Note: the PDK is modified. The flow below ran on IHP SG13G2 with a modified .lib file, in which the cells' delays, pin capacitances and power were randomly rescaled. The results are therefore not those of the original IHP SG13G2. The other PDK files (.lef, .gds, wire RC) are unchanged.

--- config.mk ---
export PLATFORM = ihp-sg13g2
export DESIGN_NAME = uart_rx
export DESIGN_NICKNAME = d
export VERILOG_FILES = /design/src/rtl/uart_rx.sv
export SDC_FILE = /design/constraint.sdc
export NUM_CORES = 1
export LEC_CHECK = 0
export BUFFER_PORTS_ARGS = -buffer_cell sg13g2_buf_2
export CORE_MARGIN = 35
export CORE_UTILIZATION = 59
export CTS_CLUSTER_DIAMETER = 80
export DETAILED_ROUTE_END_ITERATION = 8
export GPL_ROUTABILITY_DRIVEN = 0
export LIB_FILES = /design/modified/sg13g2_stdcell_typ_1p20V_25C.lib
export PLACE_DENSITY = 0.92
export SLEW_MARGIN = 20
export SYNTH_ARGS = -nofsm -noshare
export SYNTH_HDL_FRONTEND = slang
export SYNTH_SLANG_ARGS = --single-unit
--- constraint.sdc ---
create_clock -name clock50 -period 1.5 [get_ports clock50]
set_input_delay 0.3 -clock clock50 [delete_from_list [all_inputs] [get_ports clock50]]
set_output_delay 0.3 -clock clock50 [all_outputs]
set_load 0.005 [all_outputs]
--- src/rtl/uart_rx.sv ---
// 8N1 UART receiver with 16x oversampling, start-edge phase alignment,
// break handling and a single-entry valid/ready output register.
module uart_rx #(
  parameter int CLK_HZ  = 50000000,
  parameter int BAUD    = 115200,
  parameter int OVS_DIV = CLK_HZ / (BAUD * 16)
) (
  input  logic       clock50,
  input  logic       reset,
  input  logic       rx,
  output logic [7:0] data,
  output logic       data_valid,
  input  logic       data_ready,
  output logic       framing_error,
  output logic       overrun
);

  localparam int CW = (OVS_DIV > 1) ? $clog2(OVS_DIV) : 1;

  localparam logic [2:0] IDLE  = 3'd0;
  localparam logic [2:0] START = 3'd1;
  localparam logic [2:0] DATA  = 3'd2;
  localparam logic [2:0] STOP  = 3'd3;
  localparam logic [2:0] BREAK = 3'd4;

  logic          rx_m, rx_s;
  logic [CW-1:0] ovs_cnt;
  logic          tick;
  logic [2:0]    state;
  logic [3:0]    tick_cnt;
  logic [2:0]    bit_idx;
  logic [7:0]    shift;

  assign tick = (ovs_cnt == CW'(OVS_DIV - 1));

  always_ff @(posedge clock50) begin
    if (reset) begin
      rx_m <= 1'b1;
      rx_s <= 1'b1;
    end else begin
      rx_m <= rx;
      rx_s <= rx_m;
    end
  end

  always_ff @(posedge clock50) begin
    if (reset) begin
      state         <= IDLE;
      ovs_cnt       <= '0;
      tick_cnt      <= 4'd0;
      bit_idx       <= 3'd0;
      shift         <= 8'h00;
      data          <= 8'h00;
      data_valid    <= 1'b0;
      framing_error <= 1'b0;
      overrun       <= 1'b0;
    end else begin
      framing_error <= 1'b0;
      overrun       <= 1'b0;
      ovs_cnt       <= tick ? '0 : ovs_cnt + 1'b1;
      // A load in STOP below overrides this consume-clear on the same edge.
      if (data_valid && data_ready) data_valid <= 1'b0;

      case (state)
        IDLE: begin
          if (!rx_s) begin
            ovs_cnt  <= '0;
            tick_cnt <= 4'd0;
            state    <= START;
          end
        end
        START: begin
          if (tick) begin
            if (tick_cnt == 4'd7) begin
              tick_cnt <= 4'd0;
              if (!rx_s) begin
                bit_idx <= 3'd0;
                state   <= DATA;
              end else begin
                state <= IDLE;
              end
            end else begin
              tick_cnt <= tick_cnt + 4'd1;
            end
          end
        end
        DATA: begin
          if (tick) begin
            tick_cnt <= tick_cnt + 4'd1;
            if (tick_cnt == 4'd15) begin
              shift[bit_idx] <= rx_s;
              bit_idx        <= bit_idx + 3'd1;
              if (bit_idx == 3'd7) state <= STOP;
            end
          end
        end
        STOP: begin
          if (tick) begin
            tick_cnt <= tick_cnt + 4'd1;
            if (tick_cnt == 4'd15) begin
              if (rx_s) begin
                if (!data_valid || data_ready) begin
                  data       <= shift;
                  data_valid <= 1'b1;
                end else begin
                  overrun <= 1'b1;
                end
                state <= IDLE;
              end else begin
                framing_error <= 1'b1;
                state         <= BREAK;
              end
            end
          end
        end
        BREAK: begin
          // Stay here while the line is held low so a break reports once.
          if (rx_s) state <= IDLE;
        end
        default: state <= IDLE;
      endcase
    end
  end

endmodule

--- ihp-sg13g2_excerpts/config.mk ---
# Excerpt of ihp-sg13g2/config.mk
# A value set with ?= is a default, which the design's own settings replace.
export DONT_USE_CELLS += \
sg13g2_lgcp_1 \
sg13g2_sighold \
sg13g2_slgcp_1 \
sg13g2_dfrbp_2
export IO_PLACER_V ?= Metal2
export IO_PLACER_H ?= Metal3
export CORE_MARGIN ?= 17.5
export PLACE_DENSITY ?= 0.65
export MIN_ROUTING_LAYER    ?= Metal2
export MAX_ROUTING_LAYER    ?= Metal5
--- ihp-sg13g2_excerpts/tech.lef ---
# Excerpt of ihp-sg13g2/lef/sg13g2_tech.lef
LAYER Metal2
  TYPE ROUTING ;
  DIRECTION VERTICAL ;
  PITCH 0.48 ;
  WIDTH 0.20 ;
END Metal2
LAYER Metal3
  TYPE ROUTING ;
  DIRECTION HORIZONTAL ;
  PITCH 0.42 ;
  WIDTH 0.20 ;
END Metal3
LAYER Metal4
  TYPE ROUTING ;
  DIRECTION VERTICAL ;
  PITCH 0.48 ;
  WIDTH 0.20 ;
END Metal4
LAYER Metal5
  TYPE ROUTING ;
  DIRECTION HORIZONTAL ;
  PITCH 0.42 ;
  WIDTH 0.20 ;
END Metal5
# Excerpt of ihp-sg13g2/lef/sg13g2_stdcell.lef
SITE CoreSite
  CLASS CORE ;
  SIZE 0.48 BY 3.78 ;
END CoreSite
--- ihp-sg13g2_excerpts/setRC.tcl ---
# Excerpt of ihp-sg13g2/setRC.tcl
# Resistance in kohm and capacitance in pF, per um of wire. Final timing uses extracted values instead.
set_layer_rc -layer Metal2 -resistance 2.53519E-03 -capacitance 1.69121E-04
set_layer_rc -layer Metal3 -resistance 1.54329E-03 -capacitance 1.82832E-04
set_layer_rc -layer Metal4 -resistance 6.31424E-04 -capacitance 1.66454E-04
set_layer_rc -layer Metal5 -resistance 6.84051E-04 -capacitance 8.57431E-05
set_wire_rc -signal -resistance 2.07259E-03 -capacitance 1.73072E-04
set_wire_rc -clock -resistance 2.48603E-03 -capacitance 1.44812E-04
--- ihp-sg13g2_excerpts/modified/cells.lib ---
/* Modified .lib (not the original IHP SG13G2 values) */
/* Excerpt of the modified library that the flow read. Cells: for some kinds of gate, the type with
   the most instances after synthesis of run 1. Some cells of the worst setup path after layout of
   run 1 are included. Some of that path's arcs have their delay table, with only the index points
   near the path's slews and loads. Where several tables fit an arc's edges, the slowest sets its
   delay; tables that set no delay on this path are left out. Further tables are examples, with
   their first few index points only. Other cells, attributes and tables are omitted. */
/* /design/modified/sg13g2_stdcell_typ_1p20V_25C.lib (modified) */
library (sg13g2_stdcell_typ_1p20V_25C) {
  delay_model : table_lookup;
  capacitive_load_unit (1,pf);
  leakage_power_unit : "1pW";
  time_unit : "1ns";
  voltage_unit : "1V";
  nom_voltage : 1.2;
  power_lut_template (POWER_7x7ds1) {
    variable_1 : input_transition_time;
    variable_2 : total_output_net_capacitance;
  }
  lu_table_template (TIMING_DELAY_7x7ds1) {
    variable_1 : input_net_transition;
    variable_2 : total_output_net_capacitance;
  }
  power_lut_template (passive_POWER_7x1ds1) {
    variable_1 : input_transition_time;
  }
  cell (sg13g2_a21oi_1) {
    area : 9.072;
    cell_leakage_power : 156.833;
    pin (Y) {
      direction : "output";
      function : "!((A1*A2)+B1)";
      timing () {
        related_pin : "A1";
        timing_sense : negative_unate;
        timing_type : combinational;
        cell_rise (TIMING_DELAY_7x7ds1) {
          index_1 ("0.0186, 0.0966");
          index_2 ("0.001, 0.0234, 0.039");
          values ( \
            "0.0417501, 0.159046, 0.239175", \
            "0.0646565, 0.187934, 0.268441" \
          );
        }
      }
      internal_power () {
        related_pin : "B1";
        rise_power (POWER_7x7ds1) {
          index_1 ("0.0186, 0.0966, 0.174");
          index_2 ("0.001, 0.0234");
          values ( \
            "0.00280007, 0.00335874", \
            "0.00272585, 0.00304801", \
            "0.00291813, 0.00295243" \
          );
        }
      }
    }
    pin (A1) {
      direction : "input";
      capacitance : 0.00313448;
      rise_capacitance : 0.00310536;
      fall_capacitance : 0.0031636;
    }
    pin (A2) {
      direction : "input";
      capacitance : 0.00317147;
      rise_capacitance : 0.00321965;
      fall_capacitance : 0.00312329;
    }
    pin (B1) {
      direction : "input";
      capacitance : 0.00299342;
      rise_capacitance : 0.00306675;
      fall_capacitance : 0.0029201;
    }
  }
  cell (sg13g2_and2_1) {
    area : 9.072;
    cell_leakage_power : 133.482;
    pin (X) {
      direction : "output";
      function : "(A*B)";
      timing () {
        related_pin : "A";
        timing_sense : positive_unate;
        timing_type : combinational;
        cell_rise (TIMING_DELAY_7x7ds1) {
          index_1 ("0.0186, 0.0966, 0.174");
          index_2 ("0.001, 0.0234");
          values ( \
            "0.0656345, 0.133731", \
            "0.0975023, 0.166563", \
            "0.118415, 0.188293" \
          );
        }
      }
    }
    pin (A) {
      direction : "input";
      capacitance : 0.00254256;
      rise_capacitance : 0.00254437;
      fall_capacitance : 0.00254074;
    }
    pin (B) {
      direction : "input";
      capacitance : 0.00253612;
      rise_capacitance : 0.0025895;
      fall_capacitance : 0.00248274;
    }
  }
  cell (sg13g2_buf_1) {
    area : 7.2576;
    cell_leakage_power : 80.5314;
    pin (X) {
      direction : "output";
      function : "A";
      timing () {
        related_pin : "A";
        timing_sense : positive_unate;
        timing_type : combinational;
        cell_rise (TIMING_DELAY_7x7ds1) {
          index_1 ("0.0186, 0.0966, 0.174");
          index_2 ("0.001, 0.0234, 0.039");
          values ( \
            "0.0407547, 0.0945583, 0.130291", \
            "0.0680389, 0.122367, 0.158157", \
            "0.0851062, 0.140039, 0.175761" \
          );
        }
      }
    }
    pin (A) {
      direction : "input";
      capacitance : 0.00192388;
      rise_capacitance : 0.00194882;
      fall_capacitance : 0.00189894;
    }
  }
  cell (sg13g2_dfrbpq_1) {
    area : 48.9888;
    cell_leakage_power : 612.619;
    pin (Q) {
      direction : "output";
      function : "IQ";
      timing () {
        related_pin : "CLK";
        timing_sense : non_unate;
        timing_type : rising_edge;
        cell_rise (TIMING_DELAY_7x7ds1) {
          index_1 ("0.0186, 0.0966, 0.174");
          index_2 ("0.001, 0.0234, 0.039");
          values ( \
            "0.153186, 0.217125, 0.259575", \
            "0.190005, 0.254508, 0.297071", \
            "0.215161, 0.279545, 0.322098" \
          );
        }
      }
    }
    pin (CLK) {
      direction : "input";
      capacitance : 0.00301895;
      rise_capacitance : 0.00323659;
      fall_capacitance : 0.00276504;
      internal_power () {
        rise_power (passive_POWER_7x1ds1) {
          index_1 ("0.0186, 0.0966, 0.174");
          values ( \
            "0.0141399, 0.0136454, 0.0136792" \
          );
        }
      }
    }
    pin (D) {
      direction : "input";
      capacitance : 0.00154739;
      rise_capacitance : 0.00153639;
      fall_capacitance : 0.00155839;
    }
    pin (RESET_B) {
      direction : "input";
      capacitance : 0.00554446;
      rise_capacitance : 0.00555528;
      fall_capacitance : 0.00553543;
    }
    ff (IQ,IQN) {
      clear : "RESET_B'";
      clocked_on : "CLK";
      next_state : "D";
    }
  }
  cell (sg13g2_inv_1) {
    area : 5.4432;
    cell_leakage_power : 63.0032;
    pin (Y) {
      direction : "output";
      function : "!(A)";
      timing () {
        related_pin : "A";
        timing_sense : negative_unate;
        timing_type : combinational;
        cell_rise (TIMING_DELAY_7x7ds1) {
          index_1 ("0.0186, 0.0966");
          index_2 ("0.001, 0.0234");
          values ( \
            "0.0176856, 0.0730113", \
            "0.0342567, 0.109546" \
          );
        }
      }
    }
    pin (A) {
      direction : "input";
      capacitance : 0.00372769;
      rise_capacitance : 0.00379496;
      fall_capacitance : 0.00366042;
    }
  }
  cell (sg13g2_mux2_1) {
    area : 18.144;
    cell_leakage_power : 305.46;
    pin (X) {
      direction : "output";
      function : "(!S*A0)+(S*A1)";
      timing () {
        related_pin : "A0";
        timing_sense : positive_unate;
        timing_type : combinational;
        cell_rise (TIMING_DELAY_7x7ds1) {
          index_1 ("0.0186, 0.0966, 0.174");
          index_2 ("0.001, 0.0234");
          values ( \
            "0.0590995, 0.111927", \
            "0.0856657, 0.138743", \
            "0.103744, 0.157489" \
          );
        }
      }
    }
    pin (A0) {
      direction : "input";
      capacitance : 0.00269713;
      rise_capacitance : 0.00273832;
      fall_capacitance : 0.00265594;
    }
    pin (A1) {
      direction : "input";
      capacitance : 0.00279807;
      rise_capacitance : 0.00283909;
      fall_capacitance : 0.00275705;
    }
    pin (S) {
      direction : "input";
      capacitance : 0.0048988;
      rise_capacitance : 0.00494369;
      fall_capacitance : 0.00485391;
    }
  }
  cell (sg13g2_nand2_1) {
    area : 7.2576;
    cell_leakage_power : 66.6214;
    pin (Y) {
      direction : "output";
      function : "!(A*B)";
      internal_power () {
        related_pin : "B";
        rise_power (POWER_7x7ds1) {
          index_1 ("0.0186, 0.0966");
          index_2 ("0.001, 0.0234");
          values ( \
            "0.00157288, 0.00169185", \
            "0.00144987, 0.00158208" \
          );
        }
      }
    }
    pin (A) {
      direction : "input";
      capacitance : 0.00253962;
      rise_capacitance : 0.00257632;
      fall_capacitance : 0.00250291;
    }
    pin (B) {
      direction : "input";
      capacitance : 0.00262075;
      rise_capacitance : 0.00272451;
      fall_capacitance : 0.00251698;
    }
  }
  cell (sg13g2_nand3_1) {
    area : 9.072;
    pin (Y) {
      direction : "output";
      function : "!(A*B*C)";
      timing () {
        related_pin : "A";
        timing_sense : negative_unate;
        timing_type : combinational;
        cell_fall (TIMING_DELAY_7x7ds1) {
          index_1 ("0.0186, 0.0966, 0.174");
          index_2 ("0.001, 0.0234");
          values ( \
            "0.0329472, 0.135182", \
            "0.0520654, 0.162811", \
            "0.0642249, 0.189247" \
          );
        }
      }
    }
    pin (A) {
      direction : "input";
      capacitance : 0.0025342;
      rise_capacitance : 0.00256585;
      fall_capacitance : 0.00250254;
    }
    pin (B) {
      direction : "input";
      capacitance : 0.00264835;
      rise_capacitance : 0.00274112;
      fall_capacitance : 0.00255558;
    }
    pin (C) {
      direction : "input";
      capacitance : 0.00262167;
      rise_capacitance : 0.00272822;
      fall_capacitance : 0.00251512;
    }
  }
  cell (sg13g2_nor2b_1) {
    area : 9.072;
    cell_leakage_power : 181.059;
    pin (Y) {
      direction : "output";
      function : "!(A+!B_N)";
    }
    pin (A) {
      direction : "input";
      capacitance : 0.00368358;
      rise_capacitance : 0.0037767;
      fall_capacitance : 0.00359047;
    }
    pin (B_N) {
      direction : "input";
      capacitance : 0.00285507;
      rise_capacitance : 0.00289312;
      fall_capacitance : 0.00281703;
    }
  }
  cell (sg13g2_nor4_2) {
    area : 21.7728;
    pin (Y) {
      direction : "output";
      function : "!(A+B+C+D)";
      timing () {
        related_pin : "B";
        timing_sense : negative_unate;
        timing_type : combinational;
        cell_rise (TIMING_DELAY_7x7ds1) {
          index_1 ("0.0966, 0.174");
          index_2 ("0.001, 0.0468, 0.078");
          values ( \
            "0.113324, 0.350801, 0.5098", \
            "0.127524, 0.369062, 0.528398" \
          );
        }
      }
    }
    pin (A) {
      direction : "input";
      capacitance : 0.00725619;
      rise_capacitance : 0.00717236;
      fall_capacitance : 0.00734;
    }
    pin (B) {
      direction : "input";
      capacitance : 0.00720362;
      rise_capacitance : 0.00718176;
      fall_capacitance : 0.00722547;
    }
    pin (C) {
      direction : "input";
      capacitance : 0.0071468;
      rise_capacitance : 0.00718219;
      fall_capacitance : 0.0071114;
    }
    pin (D) {
      direction : "input";
      capacitance : 0.0069728;
      rise_capacitance : 0.00720554;
      fall_capacitance : 0.00674007;
    }
  }
  cell (sg13g2_o21ai_1) {
    area : 9.072;
    cell_leakage_power : 120.308;
    pin (Y) {
      direction : "output";
      function : "!((A1+A2)*B1)";
      timing () {
        related_pin : "B1";
        timing_sense : negative_unate;
        timing_type : combinational;
        when : "(!A1 * A2)";
        cell_fall (TIMING_DELAY_7x7ds1) {
          index_1 ("0.0966, 0.174, 0.3294");
          index_2 ("0.001, 0.0234, 0.039");
          values ( \
            "0.0538846, 0.17315, 0.241643", \
            "0.0654743, 0.208591, 0.28173", \
            "0.0803024, 0.263241, 0.348889" \
          );
        }
      }
    }
    pin (A1) {
      direction : "input";
      capacitance : 0.00397843;
      rise_capacitance : 0.00408773;
      fall_capacitance : 0.00386913;
    }
    pin (A2) {
      direction : "input";
      capacitance : 0.00394191;
      rise_capacitance : 0.0041625;
      fall_capacitance : 0.00372132;
    }
    pin (B1) {
      direction : "input";
      capacitance : 0.00378736;
      rise_capacitance : 0.00389355;
      fall_capacitance : 0.00368118;
    }
  }
  cell (sg13g2_or2_1) {
    area : 9.072;
    cell_leakage_power : 133.278;
    pin (X) {
      direction : "output";
      function : "(A+B)";
    }
    pin (A) {
      direction : "input";
      capacitance : 0.00209844;
      rise_capacitance : 0.00209041;
      fall_capacitance : 0.00210646;
    }
    pin (B) {
      direction : "input";
      capacitance : 0.00195255;
      rise_capacitance : 0.00199662;
      fall_capacitance : 0.00190848;
    }
  }
  cell (sg13g2_or4_1) {
    area : 14.5152;
    pin (X) {
      direction : "output";
      function : "(A+B+C+D)";
      timing () {
        related_pin : "D";
        timing_sense : positive_unate;
        timing_type : combinational;
        cell_fall (TIMING_DELAY_7x7ds1) {
          index_1 ("0.0966, 0.174, 0.3294");
          index_2 ("0.001, 0.0234, 0.039");
          values ( \
            "0.158247, 0.240969, 0.28041", \
            "0.181021, 0.264122, 0.303852", \
            "0.217329, 0.301923, 0.341926" \
          );
        }
      }
    }
    pin (A) {
      direction : "input";
      capacitance : 0.00219967;
      rise_capacitance : 0.00221087;
      fall_capacitance : 0.00218848;
    }
    pin (B) {
      direction : "input";
      capacitance : 0.00212258;
      rise_capacitance : 0.00215241;
      fall_capacitance : 0.00209275;
    }
    pin (C) {
      direction : "input";
      capacitance : 0.00209473;
      rise_capacitance : 0.00213806;
      fall_capacitance : 0.00205141;
    }
    pin (D) {
      direction : "input";
      capacitance : 0.00202495;
      rise_capacitance : 0.00211358;
      fall_capacitance : 0.00193631;
    }
  }
  cell (sg13g2_tiehi) {
    area : 7.2576;
    cell_leakage_power : 65.6147;
    pin (L_HI) {
      direction : "output";
      function : "1";
    }
  }
  cell (sg13g2_xnor2_1) {
    area : 14.5152;
    cell_leakage_power : 196.715;
    pin (Y) {
      direction : "output";
      function : "!(A^B)";
      timing () {
        related_pin : "A";
        timing_sense : non_unate;
        timing_type : combinational;
        cell_rise (TIMING_DELAY_7x7ds1) {
          index_1 ("0.0186, 0.0966");
          index_2 ("0.001, 0.0234, 0.039");
          values ( \
            "0.0538521, 0.184551, 0.273584", \
            "0.0811184, 0.216397, 0.30579" \
          );
        }
      }
    }
    pin (A) {
      direction : "input";
      capacitance : 0.00545314;
      rise_capacitance : 0.00548533;
      fall_capacitance : 0.00542094;
    }
    pin (B) {
      direction : "input";
      capacitance : 0.00493566;
      rise_capacitance : 0.00495632;
      fall_capacitance : 0.004915;
    }
  }
}
# results with the modified .lib
; ---- Use of the excerpt's cells after synthesis of run 1
[synth_cells_by_type]
columns = cell_type, n, total_area_um2
row1 = dfrbpq_1, 36, 1763.6
row2 = nand2_1, 25, 181.4
row3 = a21oi_1, 19, 172.4
row4 = o21ai_1, 18, 163.3
row5 = buf_1, 15, 108.9
row6 = nor2b_1, 14, 127.0
row7 = nand3_1, 12, 108.9
row8 = mux2_1, 6, 108.9
row9 = or2_1, 5, 45.4
row10 = inv_1, 5, 27.2
row11 = and2_1, 4, 36.3
row12 = xnor2_1, 3, 43.5
row13 = nor4_2, 1, 21.8
row14 = or4_1, 1, 14.5
row15 = tiehi, 1, 7.3
row16 = other types (16), 60, 611.3
row17 = total, 225, 3541.6

; ---- Worst setup path after layout of run 1, arc by arc
; With extracted wires. A load is pins plus wire; the timer also models wire resistance, so a delay can differ from the table's value at that load.
[layout_path_start]
path_type = register to register
launch_clock_arrival_ns = 0.1719
[layout_path_arcs]
columns = cell_type, arc, edge_in_out, input_wire_delay_ns, input_transition_ns, output_load_pF, arc_delay_ns, out_arrival_ns
row1 = dfrbpq_1, CLK to Q, rise to rise, 0.0000, 0.0346, 0.0301, 0.2427, 0.4146
row2 = nand3_1, A to Y, rise to fall, 0.0005, 0.1251, 0.0167, 0.1376, 0.5526
row3 = nor4_2, B to Y, fall to rise, 0.0001, 0.1253, 0.0326, 0.2836, 0.8362
row4 = o21ai_1, B1 to Y, rise to fall, 0.0001, 0.2768, 0.0210, 0.2269, 1.0633
row5 = or4_1, D to X, fall to fall, 0.0000, 0.1839, 0.0043, 0.1955, 1.2589
row6 = o21ai_1, A2 to Y, fall to rise, 0.0000, 0.0448, 0.0018, 0.0776, 1.3365
[layout_path_end]
arrival_time_ns = 1.3365
required_time_ns = 1.5499
slack_ns = 0.2134

# results with the modified .lib
==> results of run 1 <==
-- logic make-up (layout without fill, tap and decap cells) --
family                    count (synthesis)  after routing  synth area share
and+or+nand+nor                         113            113             0.293
AOI/OAI and AO/OA                        44             44             0.119
DFF                                      36             36             0.498
buffers and inverters                    21             47            0.0410
muxes                                     6              6            0.0307
xor gates and xnor gates                  4              4            0.0164
other                                     1             36           0.00205
-- worst register-to-register path: cells and delay by family, from the launching register on --
family	cells	stage delay [ps]
flops	1	240
compound gates	2	310
simple gates	3	620
-- final timing paths --
kind                endpoint  cells after the start
setup / recovery  bit_idx[2]                      5
hold / removal       data[6]                      2
setup reg to reg  bit_idx[2]                      5
hold reg to reg      data[6]                      2
-- power by group through the flow --
| stage | sequential, mW | combinational, mW | clock, mW |
|---|---|---|---|
| floorplan | 1.69 | 0.0460 | 0 |
| global placement | 1.70 | 0.0545 | 0 |
| detailed placement | 1.70 | 0.0552 | 0 |
| CTS | 1.68 | 0.0569 | 0.563 |
| global route | 1.68 | 0.0655 | 0.596 |
| finish | 1.68 | 0.0590 | 0.551 |
-- layout make-up --
type,count,area (µm²),share of cell area
multi-input combinational,167,1630,0.396
clock buffer,13,189,0.0460
inverter,5,27.2,0.00663
sequential,36,1760,0.430
timing repair buffer,29,236,0.0575
tie,36,261,0.0637
-- sequential cells by signal, indices dropped and copies added (netlist names), 3 cells and up --
signal and cells:
tick_cnt 4, shift 8, state 3, bit_idx 3
data 8, ovs_cnt 5
-- cell usage in the layout (no fill, tap or decap), types with 13 or more instances in the layout --
cell / Yosys / final
dfrbpq_1: 36 / 36
o21ai_1: 18 / 18
buf_4: 0 / 13
a21oi_1: 19 / 19
nand2_1: 25 / 25
buf_2: 1 / 14
tiehi: 1 / 36
buf_1: 15 / 15
nor2b_1: 14 / 14
-- metrics by stage --
stage	instance area [µm²]	util	power (mW)	hold WS [ps]
2_1_floorplan	3800	-	1.74	257
4_1_cts	4100	0.739	2.30	271
5_1_grt	4100	0.739	2.34	261
6_report	4100	0.739	2.29	268
3_3_place_gp	3910	0.705	1.75	259
3_5_place_dp	3910	0.705	1.75	262
-- per-layer routing --
layer,GRT usage,vias up,wire (µm),part of all wire
Metal1,-,893,-,-
Metal2,0.0955,744,3060,0.51
Metal3,0.0620,51,2720,0.45
Metal4,0,0,252,0.042
Metal5,0,-,0,0
==> results.yml, run 1 <==
drt:
  via_per_inst: 5.90
  wl_per_cell_um: 21.1
  vias: 1688
  first_pass_iters: 4
  drc: 0
  drt-total-wl_mm: 6.03
  ant_nets: 0
  drt_iter0_markers: 163
timing:
  setup_tns_ps: 0
  drv_slew: 0
  rsz0062_at_grt: "false"
  finClkSkew_ps: 3.05
  worst_pin_slew_ps: 360
  fin_crit_sh: 0.858
  setup_viol: 0
  setup_slack_ps: 213
  final-hold-violation-count: 0
  max_slew_margin: 0.856
  layout_min_cycle_time_ps: 1290
  timing.fmax_mhz: 777
  drv_fanout: 0
critical_path:
  end_kind: "flop"
  cp_slowest_cell: "nor4_2"
  path_buf_inv: 0
  crit_path_start: "tick_cnt[0]"
  crit_top_cell: "o21ai_1"
  worstPathCellList: "nand3_1 -> nor4_2 -> o21ai_1 -> or4_1 -> o21ai_1"
  ff2ff_setup_slack_ps: 210
  reg2reg_from: "tick_cnt[0]"
  critPathMaxStageDelay_ps: 280
  crit_arrival_ps: 1340
  worstSetupStartpointType: "flop"
  worst-path-max-fanout: 7
  crit_type: "reg2reg"
  cp.required_ps: 1550
  critPathTopFamily: "simple AND/OR/NAND/NOR gates"
power:
  internal_power_mw: 2.02
  switchingPower_mw: 0.273
  combPwrFrac: 0.026
  power_density_nw_per_um2: 558
  irDropWorstVdd_v: 0.00457
  p_leak_nw: 120
  swShare: 0.119
  seqPwrFrac: 0.734
  clkPwrFrac: 0.241
clock_tree:
  ctsHoldBuffers: 0
  cts_setup_buffers: 0
  htreeDepth: 3
  cts_buffers: 9
  clk_latency_ps: 170
  cts-root-buf: "buf_4"
  cts-resized-gates: 0
  clockBufferDepth: 2
  cts_tree: "done"
  clkSinkCount: 36
  clk_pin_slew_worst_paths_ps: 30
die:
  die_h_um: 147
  num_rows: 19
  nWellTaps: 0
  initial_core_util: 0.638
  die_area_um2: 21800
  fp.dieW_um: 147
  fp.coreArea_um2: 5550
  num_io_pins: 15
logic_synthesis:
  netlist.area_leader.share: 0.498
  ys.flop_type: "dfrbpq_1"
  yosysSeqAreaShare: 0.498
  synth_largest_area_cell: "dfrbpq_1"
  syn_area_um2: 3540
  synth.distinct_cells: 31
  synth_area_leaders: "dfrbpq_1 50%, nand2_1 5.1%, a21oi_1 4.9%"
  synth_most_common_cell: "dfrbpq_1"
  syn_area_per_cell_um2: 15.7
  yosysWarningCount: 1
  synth_cells: 225
  synth-seq-cells: 36
  yosys-top-cells-count: "36 x dfrbpq_1, 25 x nand2_1, 19 x a21oi_1"
place:
  io_buffers: 14
  hpwl_mm: 4.59
  dp_cells: 273
  dp_slack_ps: 243
global_route:
  antenna_found_initial: 0
  overflow: 0
  grt_pass1_vias: 1662
  grt_max_degree: 9
  grt_usage: 0.0385
  grt_pass1_wl_mm: 9.68
finish:
  stdcell_count: 286
  drive_gt1_frac: 0.105
  fillCellCount: 249
  syn_to_final_growth_pct: 15.8
  diodes: 0
  layout.nets: 288
hold_path:
  hold_class: "reg2reg"
  min_from: "data[6]"
outcome:
  outcome: "completed"
flow_run:
  maxCapViolCount: 0
Note: power is estimated with default switching activity, not from simulation.
==> run 2: changes to the inputs <==
--- a/config.mk
+++ b/config.mk
@@ -13,6 +13,7 @@
 export GPL_ROUTABILITY_DRIVEN = 0
 export LIB_FILES = /design/modified/sg13g2_stdcell_typ_1p20V_25C.lib
 export PLACE_DENSITY = 0.92
+export REMOVE_ABC_BUFFERS = 1
 export SLEW_MARGIN = 20
 export SYNTH_ARGS = -nofsm -noshare
 export SYNTH_HDL_FRONTEND = slang
# results with the modified .lib
==> results.yml, run 2 (same netlist as run 1, synthesis figures left out) <==
outcome:
  outcome: "completed"
timing:
  drv_slew: 0
  setup_viol: 0
  setup_tns_ps: 0
  finClkSkew_ps: 5.81
  layout_min_cycle_time_ps: 1310
  max_slew_margin: 0.881
  rsz0062_at_grt: "false"
  final-hold-violation-count: 0
  timing.fmax_mhz: 765
  fin_crit_sh: 0.871
  drv_fanout: 0
  worst_pin_slew_ps: 299
critical_path:
  worst-path-max-fanout: 7
  reg2reg_from: "tick_cnt[0]"
  cp.required_ps: 1550
  ff2ff_setup_slack_ps: 190
  r2r.worst_path.cells: 5
  end_kind: "flop"
  timing.rr.end: "bit_idx[2]"
  worstSetupStartpointType: "flop"
  crit_arrival_ps: 1360
  crit_type: "reg2reg"
finish:
  final_cell_mix: "36 x dfrbpq_1, 36 x tiehi, 25 x nand2_1"
  top_regs: "data x8, shift x8, ovs_cnt x5"
  drive_gt1_frac: 0.105
  syn_to_final_growth_pct: 16.0
  layout.nets: 289
  diodes: 0
clock_tree:
  htreeDepth: 3
  cts-root-buf: "buf_4"
  cts_buffers: 9
  cts_setup_buffers: 0
  clk_pin_slew_worst_paths_ps: 40
  clockBufferDepth: 2
  ctsHoldBuffers: 0
  cts-resized-gates: 0
  clkSinkCount: 36
  clk_latency_ps: 180
  cts_tree: "done"
drt:
  drc: 0
  drt_iter0_markers: 99
  drt-total-wl_mm: 5.91
  first_pass_iters: 4
  ant_nets: 0
  vias: 1658
  via_per_inst: 5.78
  wl_per_cell_um: 20.6
global_route:
  grt_pass1_wl_mm: 9.48
  grt_usage: 0.0377
  antenna_found_initial: 0
  grt_pass1_vias: 1671
  overflow: 0
  grt_max_degree: 9
place:
  io_buffers: 14
  hpwl_mm: 4.49
power:
  p_total_mw: 2.29
  irDropWorstVdd_v: 0.00412
  p_leak_nw: 122
  power_density_nw_per_um2: 557
die:
  initial_core_util: 0.638
  nWellTaps: 0
  die_h_um: 147
  die_area_um2: 21800
  num_io_pins: 15
  num_rows: 19
  fp.dieW_um: 147
  fp.coreArea_um2: 5550
hold_path:
  min_from: "data[3]"
  hold-path-endpoint: "data[3]"
  hold_path_depth: 2
  hold_class: "reg2reg"
flow_run:
  maxCapViolCount: 0
## run 2: changes by cell type in the layout (fill, tap and decap cells not counted)
cell,before,now
buf_1,15,16
## run 2: how the worst max path moves through the flow
stage	end	depth (start not counted)	slack, ps	from
4_1_cts	data[4]	5	220	tick_cnt[0]
5_1_grt	bit_idx[2]	5	110	tick_cnt[0]
6_report	bit_idx[2]	5	190	tick_cnt[0]
3_3_place_gp	bit_idx[2]	5	300	tick_cnt[0]
2_1_floorplan	bit_idx[2]	5	400	tick_cnt[0]
3_5_place_dp	bit_idx[2]	5	230	tick_cnt[0]
## run 2: cell type report
type	instances	area (µm²)
fillers	238	1440
inverters	5	27.2
repair buffers	30	243
multi-input cells	167	1630
clock buffers	13	189
tie cells	36	261
flip-flops and latches	36	1760
## run 2: metrics by stage
| step | cell area [µm²] | cells | hold slack (ps) | setup WS [ps] | util |
|---|---|---|---|---|---|
| 3_3_place_gp | 3920 | 274 | 257 | 301 | 0.706 |
| 3_5_place_dp | 3920 | 274 | 262 | 234 | 0.706 |
| 6_report | 4110 | 287 | 269 | 194 | 0.740 |
| 2_1_floorplan | 3680 | 244 | 251 | 401 | - |
| 4_1_cts | 4110 | 287 | 271 | 224 | 0.740 |
| 5_1_grt | 4110 | 287 | 263 | 106 | 0.740 |
## run 2: per-layer routing
metal	up-vias	routed length (µm)	GRT usage
Metal1	890	-	-
Metal2	720	3020	0.0928
Metal3	48	2650	0.0612
Metal4	0	231	0
Metal5	-	0	0
## run 2: critical path, stage by stage (launching register included)
cell and delay, ps:
dfrbpq_1 240, nand3_1 130, nor4_2 280, o21ai_1 250
or4_1 200, o21ai_1 80
## run 2: power by group
part	internal [mW]	switching [mW]
Sequential	1.67	0.00796
Combinational	0.0200	0.0383
Clock	0.325	0.228
Total	2.02	0.274
==> run 3: changes to the inputs <==
--- a/config.mk
+++ b/config.mk
@@ -14,6 +14,7 @@
 export LIB_FILES = /design/modified/sg13g2_stdcell_typ_1p20V_25C.lib
 export PLACE_DENSITY = 0.92
 export REMOVE_ABC_BUFFERS = 1
+export SETUP_SLACK_MARGIN = 0.4
 export SLEW_MARGIN = 20
 export SYNTH_ARGS = -nofsm -noshare
 export SYNTH_HDL_FRONTEND = slang
# results with the modified .lib
==> results.yml, run 3 (same netlist as run 1, synthesis figures left out) <==
outcome:
  outcome: "completed"
timing:
  worst_pin_slew_ps: 349
  layout_min_cycle_time_ps: 1140
  setup_tns_ps: 0
  max_slew_margin: 0.861
  setup_viol: 0
  setup_slack_ps: 358
  drv_slew: 0
  fin_crit_sh: 0.761
  drv_fanout: 0
  timing.fmax_mhz: 876
  finClkSkew_ps: 4.83
  final-hold-violation-count: 0
  rsz0062_at_grt: "true"
drt:
  drt_iter0_markers: 131
  vias: 1959
  first_pass_iters: 4
  drc: 0
  via_per_inst: 6.26
  drt-total-wl_mm: 7.43
  wl_per_cell_um: 23.8
  ant_nets: 0
place:
  hpwl_mm: 4.49
  dp_slack_ps: 234
  io_buffers: 14
global_route:
  use_metal2: 0.100
  grt_pass1_vias: 1753
  grt_usage: 0.0401
  grt_pass1_wl_mm: 10.1
  gr-usage-metal3: 0.0628
  grt_max_degree: 9
  top_usage_layer: "Metal2"
  antenna_found_initial: 0
  grtUsagemetal4: 0.00122
  overflow: 0
flow_run:
  maxCapViolCount: 0
critical_path:
  end_kind: "flop"
  r2r.worst_path.cells: 6
  critPathMaxStageDelay_ps: 210
  crit_arrival_ps: 1190
  cp_slowest_cell: "or4_1"
  worst-path-max-fanout: 5
  reg2reg_from: "tick_cnt[0]"
  crit_path_start: "tick_cnt[0]"
  worstPathCellList: "nand3_1 -> nor4_2 -> buf_2 -> o21ai_1 -> or4_1 -> o21ai_1"
  cp-endpoint: "bit_idx[2]"
  crit_top_cell: "o21ai_1"
  timing.rr.end: "bit_idx[2]"
  worstSetupStartpointType: "flop"
  crit_type: "reg2reg"
  cp.required_ps: 1550
  ff2ff_setup_slack_ps: 360
clock_tree:
  cts_buffers: 9
  clk_pin_slew_worst_paths_ps: 40
  clockBufferDepth: 2
  cts_tree: "done"
  htreeDepth: 3
  clkSinkCount: 36
  clk_latency_ps: 170
  ctsHoldBuffers: 0
  cts-root-buf: "buf_4"
finish:
  syn_to_final_growth_pct: 23.9
  fin_util: 0.791
  drive_gt1_frac: 0.166
  final_common_cell: "tiehi"
  layout.nets: 315
  diodes: 0
  top_regs: "data x8, shift x8, ovs_cnt x5"
  final_cell_mix: "36 x tiehi, 33 x dfrbpq_1, 33 x buf_1"
die:
  initial_core_util: 0.638
  fp.dieW_um: 147
  nWellTaps: 0
  fp.coreArea_um2: 5550
  num_io_pins: 15
  die_area_um2: 21800
  die_h_um: 147
  num_rows: 19
power:
  power_density_nw_per_um2: 524
  p_leak_nw: 112
  irDropWorstVdd_v: 0.00627
hold_path:
  hold_class: "reg2reg"
-- run 3: changes by cell type in the layout (fill, tap and decap cells not counted), moves of 2 or more --
| cell | delta |
|---|---|
| buf_1 | +17 |
| buf_2 | +7 |
| dfrbpq_1 | -3 |
| dfrbpq_2 | +3 |
| nor4_1 | -3 |
| nor4_2 | +3 |
| buf_4 | +2 |
-- run 3: layout make-up --
| cell class | count | area [µm²] |
|---|---|---|
| clock buffers | 13 | 189 |
| fillers | 196 | 1160 |
| inverters | 5 | 27.2 |
| multi-input cells | 167 | 1680 |
| flip-flops and latches | 36 | 1770 |
| tie cells | 36 | 261 |
| repair buffers | 56 | 459 |
-- run 3: how the worst min path moves through the flow --
stage,start,to,cells past startpoint,slack [ps]
CTS,data[7],data[7],2,270
detailed placement,data[6],data[6],2,260
global route,rx,rx_m,2,260
global placement,data[4],data[4],2,260
finish,data[3],data[3],2,270
floorplan,shift[0],data[0],2,250
-- run 3: through the flow --
step | hold slack (ps) | cells | total power [mW] | instance area, µm²
3_3_place_gp | 257 | 274 | 1.75 | 3920
5_1_grt | 264 | 313 | 2.35 | 4390
6_report | 270 | 313 | 2.30 | 4390
2_1_floorplan | 251 | 244 | 1.73 | 3680
3_5_place_dp | 262 | 274 | 1.75 | 3920
4_1_cts | 271 | 297 | 2.30 | 4210
-- run 3: timing repair --
item / in CTS / in global routing
setup endpoints to repair: 19 / 25
setup buffers: 10 / 16
pin swaps: 3 / 11
resized for setup: 3 / 18
-- run 3: worst max-delay path, delay by kind of cell (launching register included) --
kind	cells	cell delay, ps
AO/OA/AOI/OAI	2	170
AND/OR/NAND/NOR	3	530
buffers and inverters	1	110
flip-flops	1	200
-- run 3: power breakdown --
part	total [mW]	internal [mW]	switching (mW)
Combinational	0.0626	0.0210	0.0416
Sequential	1.68	1.67	0.00864
Clock	0.559	0.325	0.233
Total	2.30	2.02	0.284
-- run 3: metal layers --
| layer | wire [µm] | up-vias | share of wire |
|---|---|---|---|
| Metal5 | 24 | - | 0.0032 |
| Metal4 | 764 | 2 | 0.10 |
| Metal3 | 3080 | 132 | 0.41 |
| Metal2 | 3560 | 879 | 0.48 |
| Metal1 | - | 946 | - |
